[src/rtl/elevator_scheduler_if.sv]
// ============================================================================
// Module      : elevator_scheduler_if
// Description : Call-button, tick and emergency inputs plus car status outputs
// Revision    : 1.0
// ============================================================================
`default_nettype none

interface elevator_scheduler_if;
    logic       tick;
    logic [2:0] req;
    logic       emerg_in;
    logic [1:0] cur_floor;
    logic [1:0] next_floor;
    logic [2:0] pending;
    logic       moving;
    logic       dir_up;
    logic       door_open;
    logic       emerg_out;

    modport master (
        output tick, req, emerg_in,
        input  cur_floor, next_floor, pending, moving, dir_up, door_open, emerg_out
    );

    modport slave (
        input  tick, req, emerg_in,
        output cur_floor, next_floor, pending, moving, dir_up, door_open, emerg_out
    );
endinterface

`default_nettype wire

[src/rtl/elevator_scheduler.sv]
// ============================================================================
// Module      : elevator_scheduler
// Description : Three-floor SCAN request scheduler with door dwell and e-stop
// Revision    : 1.0
// ============================================================================
`default_nettype none

module elevator_scheduler #(
    parameter int DOOR_TICKS = 3,
    parameter int MOVE_TICKS = 2
) (
    input  logic                 clk,
    input  logic                 reset,
    elevator_scheduler_if.slave  bus
);

    localparam int c_max_ticks = (DOOR_TICKS > MOVE_TICKS) ? DOOR_TICKS : MOVE_TICKS;
    localparam int c_tmr_w     = $clog2(c_max_ticks + 1);
    localparam logic [c_tmr_w-1:0] c_door_ld = c_tmr_w'(DOOR_TICKS);
    localparam logic [c_tmr_w-1:0] c_move_ld = c_tmr_w'(MOVE_TICKS);
    localparam logic [c_tmr_w-1:0] c_one     = c_tmr_w'(1);

    typedef enum logic [1:0] {
        S_IDLE  = 2'd0,
        S_MOVE  = 2'd1,
        S_DOOR  = 2'd2,
        S_EMERG = 2'd3
    } state_t;

    state_t               state_q;
    logic [1:0]           cur_q;
    logic [1:0]           next_q;
    logic [2:0]           pending_q;
    logic [c_tmr_w-1:0]   timer_q;
    logic                 dir_up_q;
    logic                 moving_q;
    logic                 door_q;
    logic                 emerg_q;

    logic [2:0] w_cur_oh;
    logic [2:0] w_nxt_oh;
    logic [2:0] w_req_set;
    logic [2:0] w_pend_set;
    logic       w_door_reload;
    logic       w_fwd;
    logic       w_rev;
    logic       w_nxt_fwd;

    function automatic logic req_above(input logic [2:0] p, input logic [1:0] f);
        case (f)
            2'd0:    req_above = p[1] | p[2];
            2'd1:    req_above = p[2];
            default: req_above = 1'b0;
        endcase
    endfunction

    function automatic logic req_below(input logic [2:0] p, input logic [1:0] f);
        case (f)
            2'd1:    req_below = p[0];
            2'd2:    req_below = p[0] | p[1];
            default: req_below = 1'b0;
        endcase
    endfunction

    always_comb begin
        w_cur_oh      = 3'b001 << cur_q;
        w_nxt_oh      = 3'b001 << next_q;
        // A call for the floor whose door is open only extends the dwell.
        w_door_reload = (state_q == S_DOOR) && |(bus.req & w_cur_oh);
        w_req_set     = (state_q == S_DOOR) ? (bus.req & ~w_cur_oh) : bus.req;
        w_pend_set    = pending_q | w_req_set;
        w_fwd         = dir_up_q ? req_above(pending_q, cur_q)  : req_below(pending_q, cur_q);
        w_rev         = dir_up_q ? req_below(pending_q, cur_q)  : req_above(pending_q, cur_q);
        w_nxt_fwd     = dir_up_q ? req_above(pending_q, next_q) : req_below(pending_q, next_q);
    end

    always_ff @(posedge clk) begin
        if (reset) begin
            state_q   <= S_IDLE;
            cur_q     <= 2'd0;
            next_q    <= 2'd0;
            pending_q <= 3'b000;
            timer_q   <= '0;
            dir_up_q  <= 1'b1;
            moving_q  <= 1'b0;
            door_q    <= 1'b0;
            emerg_q   <= 1'b0;
        end else if (bus.emerg_in) begin
            state_q   <= S_EMERG;
            next_q    <= cur_q;
            pending_q <= 3'b000;
            timer_q   <= '0;
            moving_q  <= 1'b0;
            door_q    <= 1'b0;
            emerg_q   <= 1'b1;
        end else begin
            pending_q <= w_pend_set;
            case (state_q)
                S_IDLE: begin
                    if (|(pending_q & w_cur_oh)) begin
                        state_q   <= S_DOOR;
                        pending_q <= w_pend_set & ~w_cur_oh;
                        timer_q   <= c_door_ld;
                        door_q    <= 1'b1;
                    end else if (w_fwd) begin
                        state_q  <= S_MOVE;
                        next_q   <= dir_up_q ? cur_q + 2'd1 : cur_q - 2'd1;
                        timer_q  <= c_move_ld;
                        moving_q <= 1'b1;
                    end else if (w_rev) begin
                        state_q  <= S_MOVE;
                        dir_up_q <= ~dir_up_q;
                        next_q   <= dir_up_q ? cur_q - 2'd1 : cur_q + 2'd1;
                        timer_q  <= c_move_ld;
                        moving_q <= 1'b1;
                    end
                end
                S_MOVE: begin
                    if (bus.tick) begin
                        if (timer_q == c_one) begin
                            cur_q <= next_q;
                            // The end floors leave only one direction to scan.
                            if (next_q == 2'd0) begin
                                dir_up_q <= 1'b1;
                            end else if (next_q == 2'd2) begin
                                dir_up_q <= 1'b0;
                            end
                            if (|(pending_q & w_nxt_oh)) begin
                                state_q   <= S_DOOR;
                                pending_q <= w_pend_set & ~w_nxt_oh;
                                timer_q   <= c_door_ld;
                                moving_q  <= 1'b0;
                                door_q    <= 1'b1;
                            end else if (w_nxt_fwd) begin
                                next_q  <= dir_up_q ? next_q + 2'd1 : next_q - 2'd1;
                                timer_q <= c_move_ld;
                            end else begin
                                state_q  <= S_IDLE;
                                timer_q  <= '0;
                                moving_q <= 1'b0;
                            end
                        end else begin
                            timer_q <= timer_q - c_one;
                        end
                    end
                end
                S_DOOR: begin
                    if (w_door_reload) begin
                        timer_q <= c_door_ld;
                    end else if (bus.tick) begin
                        if (timer_q == c_one) begin
                            state_q <= S_IDLE;
                            timer_q <= '0;
                            door_q  <= 1'b0;
                        end else begin
                            timer_q <= timer_q - c_one;
                        end
                    end
                end
                default: begin
                    state_q   <= S_IDLE;
                    pending_q <= pending_q;
                    emerg_q   <= 1'b0;
                end
            endcase
        end
    end

    assign bus.cur_floor  = cur_q;
    assign bus.next_floor = next_q;
    assign bus.pending    = pending_q;
    assign bus.moving     = moving_q;
    assign bus.dir_up     = dir_up_q;
    assign bus.door_open  = door_q;
    assign bus.emerg_out  = emerg_q;

endmodule

`default_nettype wire

[src/flat_wrapper.sv]
// flat-port wrapper written by rule: the top's interface ports become plain ports
module elevator_scheduler_flat 
#(
    parameter int DOOR_TICKS = 3,
    parameter int MOVE_TICKS = 2
)
  (clk, reset, bus_tick, bus_req, bus_emerg_in, bus_cur_floor, bus_next_floor, bus_pending, bus_moving, bus_dir_up, bus_door_open, bus_emerg_out);
  elevator_scheduler_if bus_i ();
  input  logic clk;
  input  logic reset;
  input wire logic [$bits(bus_i.tick)-1:0] bus_tick;
  input wire logic [$bits(bus_i.req)-1:0] bus_req;
  input wire logic [$bits(bus_i.emerg_in)-1:0] bus_emerg_in;
  output wire logic [$bits(bus_i.cur_floor)-1:0] bus_cur_floor;
  output wire logic [$bits(bus_i.next_floor)-1:0] bus_next_floor;
  output wire logic [$bits(bus_i.pending)-1:0] bus_pending;
  output wire logic [$bits(bus_i.moving)-1:0] bus_moving;
  output wire logic [$bits(bus_i.dir_up)-1:0] bus_dir_up;
  output wire logic [$bits(bus_i.door_open)-1:0] bus_door_open;
  output wire logic [$bits(bus_i.emerg_out)-1:0] bus_emerg_out;
  assign bus_i.tick = bus_tick;
  assign bus_i.req = bus_req;
  assign bus_i.emerg_in = bus_emerg_in;
  assign bus_cur_floor = bus_i.cur_floor;
  assign bus_next_floor = bus_i.next_floor;
  assign bus_pending = bus_i.pending;
  assign bus_moving = bus_i.moving;
  assign bus_dir_up = bus_i.dir_up;
  assign bus_door_open = bus_i.door_open;
  assign bus_emerg_out = bus_i.emerg_out;
  elevator_scheduler #(.DOOR_TICKS(DOOR_TICKS), .MOVE_TICKS(MOVE_TICKS)) u_core (.clk(clk), .reset(reset), .bus(bus_i));
endmodule
[config.mk]
export PLATFORM = asap7
export DESIGN_NAME = elevator_scheduler_flat
export DESIGN_NICKNAME = d
export VERILOG_FILES = /design/src/rtl/elevator_scheduler_if.sv /design/src/rtl/elevator_scheduler.sv /design/src/flat_wrapper.sv
export SDC_FILE = /design/constraint.sdc
export NUM_CORES = 1
export LEC_CHECK = 0
export BUFFER_PORTS_ARGS = -buffer_cell BUFx4_ASAP7_75t_R
export CORE_MARGIN = 1
export CORE_UTILIZATION = 60
export CORNER = BC
export DETAILED_ROUTE_END_ITERATION = 7
export GPL_TIMING_DRIVEN = 0
export HOLD_SLACK_MARGIN = 5.0
export PLACE_DENSITY = 0.88
export SYNTH_ARGS = -nofsm -noshare
export SYNTH_HDL_FRONTEND = slang
export SYNTH_SLANG_ARGS = --single-unit
export TNS_END_PERCENT = 10
[constraint.sdc]
# times in ps, capacitances in fF
create_clock -name clk -period 630 [get_ports clk]
set_input_delay 31.5 -clock clk [delete_from_list [all_inputs] [get_ports clk]]
set_output_delay 31.5 -clock clk [all_outputs]
set_load 1 [all_outputs]
==> results of run 1 <==
## Yosys cell counts, types with 2 or more instances
| cell type | number |
|---|---|
| AOI211x1 | 4 |
| AO31x2 | 4 |
| BUFx2 | 5 |
| NOR2x1 | 5 |
| XOR2x2 | 2 |
| OAI21x1 | 3 |
| AOI21x1 | 2 |
| OA21x2 | 17 |
| NAND2x1 | 18 |
| AND2x2 | 10 |
| OAI22x1 | 2 |
| AND3x1 | 6 |
| BUFx6f | 8 |
| OA221x2 | 2 |
| AOI221x1 | 3 |
| INVx2 | 4 |
| XNOR2x2 | 3 |
| INVx1 | 12 |
| AO21x1 | 14 |
| OR3x1 | 10 |
| DFFHQNx1 | 15 |
| OR4x1 | 4 |
| AO32x1 | 3 |
| NAND3x1 | 3 |
| OR5x1 | 4 |
| OA211x2 | 9 |
| OR2x2 | 3 |
| BUFx3 | 2 |
| AO221x1 | 2 |
| AND4x1 | 6 |
## kinds of logic (layout without fill, tap and decap cells)
group,after synthesis,count (layout)
compound gates,71,71
xor+xnor,5,5
buf+inv,35,55
flops,15,15
simple gates,74,74
## per-stage QoR
stage / util, % / instances / hold WS [ps] / area (sq um) / total power [W]
2_1_floorplan: - / 200 / 40.8 / 24.4 / 0.000156
3_3_place_gp: 69.6 / 261 / 42.7 / 27.3 / 0.000170
3_5_place_dp: 69.6 / 261 / 43.0 / 27.3 / 0.000172
4_1_cts: 70.3 / 265 / 5.21 / 27.6 / 0.000192
5_1_grt: 70.5 / 266 / 9.20 / 27.7 / 0.000199
6_report: 70.5 / 266 / 9.41 / 27.7 / 0.000193
## final timing paths
kind                     endpoint  slack, ps  depth (start not counted)
max             u_core.state_q[0]        409                          7
min             u_core.bus.moving          9                          2
max reg2reg     u_core.state_q[0]        409                          7
min reg2reg  u_core.bus.emerg_out         50                          2
## worst max-delay path, cell delays in order (launching register included)
cell and delay (ps):
DFFHQNx1 53, BUFx6f 24, AND2x2 17, AO21x1 20
AO32x1 26, NOR2x1 22, AND4x1 32, OA221x2 18
## repair_timing
action	4_1_cts	5_1_grt
setup buffers	0	0
endpoints found under the hold margin	0	1
hold buffers	0	1
## layer usage
metal  part of all wire [%]  GRT usage, %  vias up  wire length, um
M7                        0             0        -                0
M3                       52          21.1      169              286
M1                        -             -      784                -
M6                        0             0        0                0
M2                       33          22.1     1112              179
M5                      4.0          3.72        0               22
M4                       11          2.10       29               62
## sequential cells by signal (all words and copies together) (netlist names)
register,flops
u_core.state_q,2
u_core.bus.moving,1
u_core.timer_q,2
u_core.bus.door_open,1
u_core.bus.cur_floor,2
u_core.bus.emerg_out,1
u_core.bus.next_floor,2
u_core.bus.pending,3
u_core.bus.dir_up,1
## final cells by class
| class | instances | area [sq um] |
|---|---|---|
| buffer | 17 | 1.94 |
| clock buffer | 4 | 0.292 |
| fill | 207 | 11.6 |
| inverter | 18 | 0.933 |
| multi-input combinational | 150 | 17.2 |
| sequential | 15 | 4.37 |
| tap | 46 | 1.34 |
| timing repair buffer | 16 | 1.60 |
## power groups by stage
stage | clock, W | combinational [W] | sequential, W
after floorplan | 0 | 0.000109 | 0.0000470
after global placement | 0 | 0.000122 | 0.0000472
after detailed placement | 0 | 0.000125 | 0.0000474
after CTS | 0.0000207 | 0.000125 | 0.0000460
after global routing | 0.0000220 | 0.000130 | 0.0000462
final | 0.0000207 | 0.000127 | 0.0000460
==> flow_summary.yaml, run 1 <==
status:
  status: "complete, no violations"
power_and_ir_drop:
  p_seq_share_pct: 23.8
  switchingPower_w: 0.0000831
  p_int_w: 0.000110
  p_per_area_mw_per_mm2: 6990
  comb_power_share_pct: 65.5
  swShare_pct: 43.0
  p_leak_nw: 18.3
  peakVddDrop_mv: 1.87
  clockPowerShare_pct: 10.7
clock_network:
  htreeDepth: 1
  cts_buffers: 3
  cts_tree: "built"
  clkSinkCount: 15
  cts_buffer_depth: 2
  cts_resized: 0
  clk_latency_ps: 33
  root_buffer: "BUFx2"
  clk_pin_slew_ps: 20
floorplan:
  ios: 18
  core_sq_um: 39.2
  initial_core_util_pct: 62.3
  die_y_um: 8.38
  rows: 23
  dieArea_sq_um: 70.2
  die_w_um: 8.38
yosys:
  syn_nets: 207
  synth_comb_area_leader: "compound AO/OA/AOI/OAI gates"
  synth_fa_ha_area_share_pct: 0
  yosysWarnings: 1
  synth-simple-area-share_pct: 29.1
  yosys.area.top_type_share_pct: 17.9
  yosys-top-cells-area: "DFFHQNx1, OA21x2, NAND2x1, AO21x1, BUFx6f"
  ys_seq_area_share_pct: 17.9
  synth-main-ff-cell: "DFFHQNx1"
  synth.distinct_cells: 45
  synth_compound_area_share_pct: 37.9
  yosysTopAreaCell: "DFFHQNx1"
  ys_ff_latch: 15
  synth_xor_area_share_pct: 3.28
  async_flop_share_pct: 0
  syn_area_per_cell_sq_um: 0.122
  syn_area_sq_um: 24.4
  synthCells: 200
sta:
  fin_crit_sh_pct: 35.0
  max-slew-margin-rel_pct: 83.0
  hold_violations: 0
  setup_violations: 0
  tightest_slew_ps: 54.5
  slew_viol_final: 0
  grt_setup_unrepaired: "false"
  timing.fmax_mhz: 4530
  setup-tns-final_ps: 0
  setup_ws_ps: 409
  finClkSkew_ps: 1.96
  period_minus_slack_ps: 221
drt:
  vias: 2094
  drt-total-wl_um: 550
  drt_iter0_markers: 67
  drc: 0
  vias_per_cell: 7.87
  wire_per_inst_um: 2.07
  ant_nets: 0
  dr.pass1.iters: 4
final_layout:
  final_common_cell: "NAND2x1"
  final_cell_mix: "NAND2x1, OA21x2, BUFx4, DFFHQNx1, AO21x1"
  drive_gt1_share_pct: 45.9
  diodes: 0
  area_delta_synth_final_pct: 13.2
  final_net_count: 228
min_path:
  worstHoldStart: "reset"
  hp-class: "in2reg"
grt:
  grtUsageTotal_pct: 10.1
  grt_max_degree: 11
  grt_pass1_wl_um: 889
  grt_overflow: 0
  grt_pass1_vias: 1921
critical_path:
  crit_fanout: 10
  cp.required_ps: 656
  end_kind: "register"
  crit_start: "u_core.bus.cur_floor[0]"
  r2r-start: "u_core.bus.cur_floor[0]"
  critPathLaunchType: "register"
  crit_arrival_ps: 247
  criticalPathCategory: "reg2reg"
run:
  max_cap_violations: 0
placed_design:
  port-buffer-count: 15
  routabilityCongestion: 0.507
  dp_hpwl_um: 419
  pre_cts_ws_ps: 408
Power figures use the tool's default switching activity.
==> run 2: changes to the inputs <==
--- a/config.mk
+++ b/config.mk
@@ -7,12 +7,12 @@
 export LEC_CHECK = 0
 export BUFFER_PORTS_ARGS = -buffer_cell BUFx4_ASAP7_75t_R
 export CORE_MARGIN = 1
-export CORE_UTILIZATION = 60
+export CORE_UTILIZATION = 54
 export CORNER = BC
 export DETAILED_ROUTE_END_ITERATION = 7
 export GPL_TIMING_DRIVEN = 0
 export HOLD_SLACK_MARGIN = 5.0
-export PLACE_DENSITY = 0.88
+export PLACE_DENSITY = 0.84
 export SYNTH_ARGS = -nofsm -noshare
 export SYNTH_HDL_FRONTEND = slang
 export SYNTH_SLANG_ARGS = --single-unit
==> constraint.sdc (replaced) <==
# times in ps, capacitances in fF
create_clock -name clk -period 180 [get_ports clk]
set_input_delay 9 -clock clk [delete_from_list [all_inputs] [get_ports clk]]
set_output_delay 9 -clock clk [all_outputs]
set_load 1 [all_outputs]
==> flow_summary.yaml, run 2 (synthesis results as in run 1) <==
final_layout:
  fin_area_sq_um: 29.3
  final_net_count: 240
  final_cell_mix: "OA21x2, NAND2x1, BUFx4"
  diodes: 0
  nFillCells: 227
  finish.utilization_pct: 67.5
  largest_reg_flops: 3
  area_delta_synth_final_pct: 19.9
  drive_gt1_share_pct: 50.9
sta:
  finClkSkew_ps: 2.15
  setup_ws_ps: -23.2
  whs_ps: 6.83
  slew_viol_final: 0
  fin_crit_sh_pct: 113
  period_minus_slack_ps: 203
  hold_violations: 0
  max-slew-margin-rel_pct: 85.1
  setup_violations: 9
  tightest_slew_ps: 47.5
  grt_setup_unrepaired: "true"
  timing.fmax_mhz: 4920
critical_path:
  cp_num_cells: 7
  worstPathCellList: "BUFx6f > OR3x1 > OA211x2 > BUFx6f > NAND2x1 > AND4x1 > OA221x2"
  r2r-start: "u_core.bus.cur_floor[0]"
  crit_slowest_cell: "DFFHQNx2"
  path_buf_inv: 2
  path_delay_family: "simple AND/OR/NAND/NOR gates"
  r2r_cells: 7
  crit_path_max_incr_delay_ps: 49
  cp.required_ps: 207
  rrSetupSlack_ps: -23
  crit_top_cell: "BUFx6f"
  crit_fanout: 8
  critPathLaunchType: "register"
  r2r-end: "u_core.state_q[0]"
  end_kind: "register"
  criticalPathCategory: "reg2reg"
  crit_arrival_ps: 230
drt:
  dr.pass1.iters: 5
  drt-total-wl_um: 557
  wl_m2_um: 196
  wl_m4_um: 68
  vias_per_cell: 7.52
  drc: 0
  ant_nets: 0
  m3WireLength_um: 277
  vias: 2105
  drt_iter0_markers: 47
  wire_per_inst_um: 1.99
clock_network:
  cts_buffer_depth: 2
  root_buffer: "BUFx2"
  cts_buffers: 3
  htreeDepth: 1
  clk_latency_ps: 34
  cts_tree: "built"
  clk_pin_slew_ps: 22
  clkSinkCount: 15
placed_design:
  placed_cell_area_sq_um: 27.4
  pre_cts_ws_ps: -34.5
  dp_hpwl_um: 401
  routabilityCongestion: 0.505
  port-buffer-count: 15
grt:
  grtUsageTotal_pct: 9.48
  grt_pass1_vias: 2004
  grt_max_degree: 11
  grt_overflow: 0
  grt_pass1_wl_um: 918
min_path:
  worstHoldStart: "reset"
  hp-class: "in2reg"
  holdPathEnd: "u_core.bus.next_floor[0]"
  hold_path_depth: 4
status:
  failed_checks: "negative setup slack"
  status: "complete, but fails checks"
power_and_ir_drop:
  power_w: 0.000697
  peakVddDrop_mv: 5.86
  p_leak_nw: 20.6
  p_per_area_mw_per_mm2: 23800
floorplan:
  rows: 24
  die_y_um: 8.73
  dieArea_sq_um: 76.1
  die_w_um: 8.73
  ios: 18
  initial_core_util_pct: 56.3
  core_sq_um: 43.4
run:
  max_cap_violations: 0
[run 2: where the power goes]
| group | total [W] | switching (W) | internal [W] |
|---|---|---|---|
| sequential | 0.000161 | 0.0000106 | 0.000150 |
| combinational | 0.000461 | 0.000242 | 0.000219 |
| clock | 0.0000756 | 0.0000459 | 0.0000297 |
[run 2: timing repair]
| action | CTS | global route |
|---|---|---|
| hold buffers | 4 | 0 |
| gates resized for setup | 11 | 0 |
| endpoints found under the hold margin | 3 | 0 |
| setup endpoints to repair | 12 | 11 |
| pin swaps | 10 | 4 |
| setup buffers | 10 | 0 |
[run 2: worst max-delay path by stage]
stage | to | slack (ps) | start
final | u_core.state_q[0] | -23 | u_core.bus.cur_floor[0]
after CTS | u_core.timer_q[1] | -20 | u_core.bus.cur_floor[0]
after global routing | u_core.state_q[0] | -26 | u_core.bus.cur_floor[0]
after global placement | u_core.state_q[0] | -35 | u_core.bus.cur_floor[0]
after floorplan | u_core.state_q[0] | -24 | u_core.bus.cur_floor[0]
after detailed placement | u_core.state_q[0] | -35 | u_core.bus.cur_floor[0]
[run 2: final cells by class]
type / instances / area [sq um] / area share [%]
multi-input combinational: 150 / 17.6 / 60.0
sequential: 15 / 4.39 / 15.0
timing repair buffer: 29 / 2.76 / 9.41
buffer: 16 / 1.90 / 6.47
tap: 48 / 1.40 / 4.78
inverter: 18 / 0.991 / 3.38
clock buffer: 4 / 0.292 / 0.996
[run 2: layer usage]
layer / vias up / part of all wire, % / track usage (%)
M7: - / 0 / 0
M6: 0 / 0 / 0
M5: 2 / 2.3 / 2.64
M4: 22 / 12 / 2.31
M3: 166 / 50 / 19.7
M2: 1107 / 35 / 21.0
M1: 808 / - / -
[run 2: through the flow]
step | TNS, ps | cells
global route | -208 | 280
detailed placement | -266 | 263
floorplan | -163 | 200
CTS | -148 | 280
finish | -172 | 280
global placement | -260 | 263
[run 2: worst register-to-register path, stage delays in order (launching register included)]
cell	delay [ps]
DFFHQNx2	49
BUFx6f	18
OR3x1	21
OA211x2	28
BUFx6f	16
NAND2x1	17
AND4x1	29
OA221x2	18
==> run 3: changes to the inputs <==
--- a/config.mk
+++ b/config.mk
@@ -5,6 +5,7 @@
 export SDC_FILE = /design/constraint.sdc
 export NUM_CORES = 1
 export LEC_CHECK = 0
+export ABC_AREA = 1
 export BUFFER_PORTS_ARGS = -buffer_cell BUFx4_ASAP7_75t_R
 export CORE_MARGIN = 1
 export CORE_UTILIZATION = 54
==> flow_summary.yaml, run 3 <==
floorplan:
  dieArea_sq_um: 81.3
  initial_core_util_pct: 56.5
  ios: 18
  rows: 25
  die_w_um: 9.02
  core_sq_um: 47.0
  die_y_um: 9.02
grt:
  grt_overflow: 0
  grtUsageTotal_pct: 8.26
  grt_pass1_wl_um: 825
  grt_max_degree: 10
  grt_pass1_vias: 1801
yosys:
  yosys-top-cells-area: "DFFHQNx1, NAND2x1, AOI21x1, OAI21x1, NOR2x1"
  synth_fa_ha_area_share_pct: 0
  syn_area_per_cell_sq_um: 0.117
  synth_compound_area_share_pct: 26.2
  async_flop_share_pct: 0
  synth.distinct_cells: 32
  synth_xor_area_share_pct: 1.87
  synth-main-ff-cell: "DFFHQNx1"
  ys_seq_area_share_pct: 16.5
  synthCells: 228
  synth_common_cells: "NAND2x1, NOR2x1, AOI21x1, OAI21x1, INVx1"
  synth.most_common_cell: "NAND2x1"
  yosysTopAreaCell: "DFFHQNx1"
  synth_comb_area_leader: "simple AND/OR/NAND/NOR gates"
  ys_ff_latch: 15
  synth-simple-area-share_pct: 43.6
  syn_area_sq_um: 26.6
  syn_nets: 235
  yosys.area.top_type_share_pct: 16.5
  yosysWarnings: 1
power_and_ir_drop:
  p_seq_share_pct: 23.3
  swShare_pct: 47.2
  peakVddDrop_mv: 4.13
  p_int_w: 0.000373
  p_per_area_mw_per_mm2: 22700
  switchingPower_w: 0.000334
  comb_power_share_pct: 61.5
  clockPowerShare_pct: 15.2
  p_leak_nw: 21.3
final_layout:
  final_common_cell: "NAND2x1"
  final_cell_mix: "NAND2x1, NOR2x1, OAI21x1, AOI21x1, BUFx4"
  diodes: 0
  fin_cells: 307
  area_delta_synth_final_pct: 17.2
  fin_area_sq_um: 31.1
  largest_reg_flops: 3
  drive_gt1_share_pct: 37.4
  finish.utilization_pct: 66.2
  final_net_count: 265
critical_path:
  critPathLaunchType: "register"
  end_kind: "register"
  cp.required_ps: 207
  crit_arrival_ps: 214
  crit_fanout: 7
  criticalPathCategory: "reg2reg"
placed_design:
  dp_cells: 294
  placed_cell_area_sq_um: 29.8
  routabilityCongestion: 0.486
  dp_hpwl_um: 403
  port-buffer-count: 16
drt:
  vias: 1901
  wl_m2_um: 184
  drt_iter0_markers: 19
  ant_nets: 0
  dr.pass1.iters: 3
  wl_m4_um: 49
  wire_per_inst_um: 1.62
  drc: 0
  vias_per_cell: 6.19
  drt-total-wl_um: 497
  m3WireLength_um: 249
status:
  status: "complete, but fails checks"
  failed_checks: "negative setup slack"
clock_network:
  clk_pin_slew_ps: 24
  cts_buffer_depth: 2
  htreeDepth: 1
  cts_buffers: 3
  root_buffer: "BUFx2"
  cts_tree: "built"
  clk_latency_ps: 34
  clkSinkCount: 15
sta:
  finClkSkew_ps: 2.68
  tightest_slew_ps: 53.5
  slew_viol_final: 0
  setup_ws_ps: -6.75
  whs_ps: 7.45
  fin_crit_sh_pct: 104
  max-slew-margin-rel_pct: 83.3
  grt_setup_unrepaired: "true"
  period_minus_slack_ps: 187
  timing.fmax_mhz: 5350
  hold_violations: 0
  setup_violations: 10
  setup-tns-final_ps: -43.1
run:
  max_cap_violations: 0
min_path:
  hp-class: "in2reg"
run 3: cell types whose count changed after synthesis, sizes merged, moves of 5 or more:
| cell | before | now |
|---|---|---|
| NAND2 | 18 | 48 |
| NOR2 | 5 | 35 |
| AOI21 | 2 | 23 |
| OAI21 | 3 | 23 |
| INV | 18 | 33 |
| OA21 | 17 | 3 |
| OR3 | 11 | 0 |
| BUF | 17 | 9 |
| AND4 | 7 | 0 |
| NAND3 | 3 | 10 |
| OA211 | 9 | 2 |
| AO21 | 14 | 9 |
run 3: worst paths after layout:
path	start	endpoint	slack, ps	depth (start not counted)
setup / recovery	u_core.bus.cur_floor[1]	u_core.state_q[1]	-7	10
hold / removal	bus_emerg_in	u_core.bus.emerg_out	7	3
setup reg to reg	u_core.bus.cur_floor[1]	u_core.state_q[1]	-7	10
hold reg to reg	u_core.bus.moving	u_core.bus.moving	47	3
run 3: final cells by class:
type                    count  area, sq um
well taps                  50         1.46
inverters                  33         1.98
clock buffers               4        0.452
plain buffers               9         1.18
fillers                   260         15.9
multi-input cells         171         19.2
flip-flops and latches     15         4.40
repair buffers             25         2.45
run 3: worst max-delay path, stage by stage, from the launching register on:
cell      delay, ps
DFFHQNx1         46
BUFx6f           20
XNOR2x1          23
INVx3             9
NAND2x1          14
NAND2x1          13
NOR2x1           10
NOR2x1           11
NAND2x1          13
OAI21x1           9
NOR2x1            9
run 3: cells by family after synthesis:
kind of cell | count (synthesis)
AO/OA/AOI/OAI | 62
AND/OR/NAND/NOR | 106
flip-flops | 15
buffers and inverters | 42
XOR/XNOR | 3
run 3: metal layers:
| metal | up-vias | track usage, % | share of wire (%) |
|---|---|---|---|
| M1 | 779 | - | - |
| M2 | 1011 | 18.9 | 37 |
| M3 | 98 | 16.9 | 50 |
| M4 | 13 | 1.72 | 9.9 |
| M5 | 0 | 2.45 | 2.6 |
| M6 | 0 | 0 | 0 |
| M7 | - | 0 | 0 |
run 3: power groups by stage:
stage	combinational, W	clock (W)	sequential, W
2_1_floorplan	0.000369	0	0.000171
3_3_place_gp	0.000416	0	0.000173
3_5_place_dp	0.000418	0	0.000173
4_1_cts	0.000436	0.000109	0.000165
5_1_grt	0.000453	0.000111	0.000166
6_report	0.000435	0.000108	0.000165
run 3: repair_timing:
item,CTS,global route
gates resized for setup,2,0
hold buffers,2,0
endpoints found under the hold margin,1,0
pin swaps,4,5
setup endpoints to repair,11,10
setup buffers,6,1
run 3: stage by stage:
stage / power (W) / setup slack [ps]
finish: 0.000708 / -6.75
global route: 0.000731 / -13.2
CTS: 0.000709 / -5.13
detailed placement: 0.000591 / -12.6
global placement: 0.000589 / -11.6
floorplan: 0.000541 / -2.00
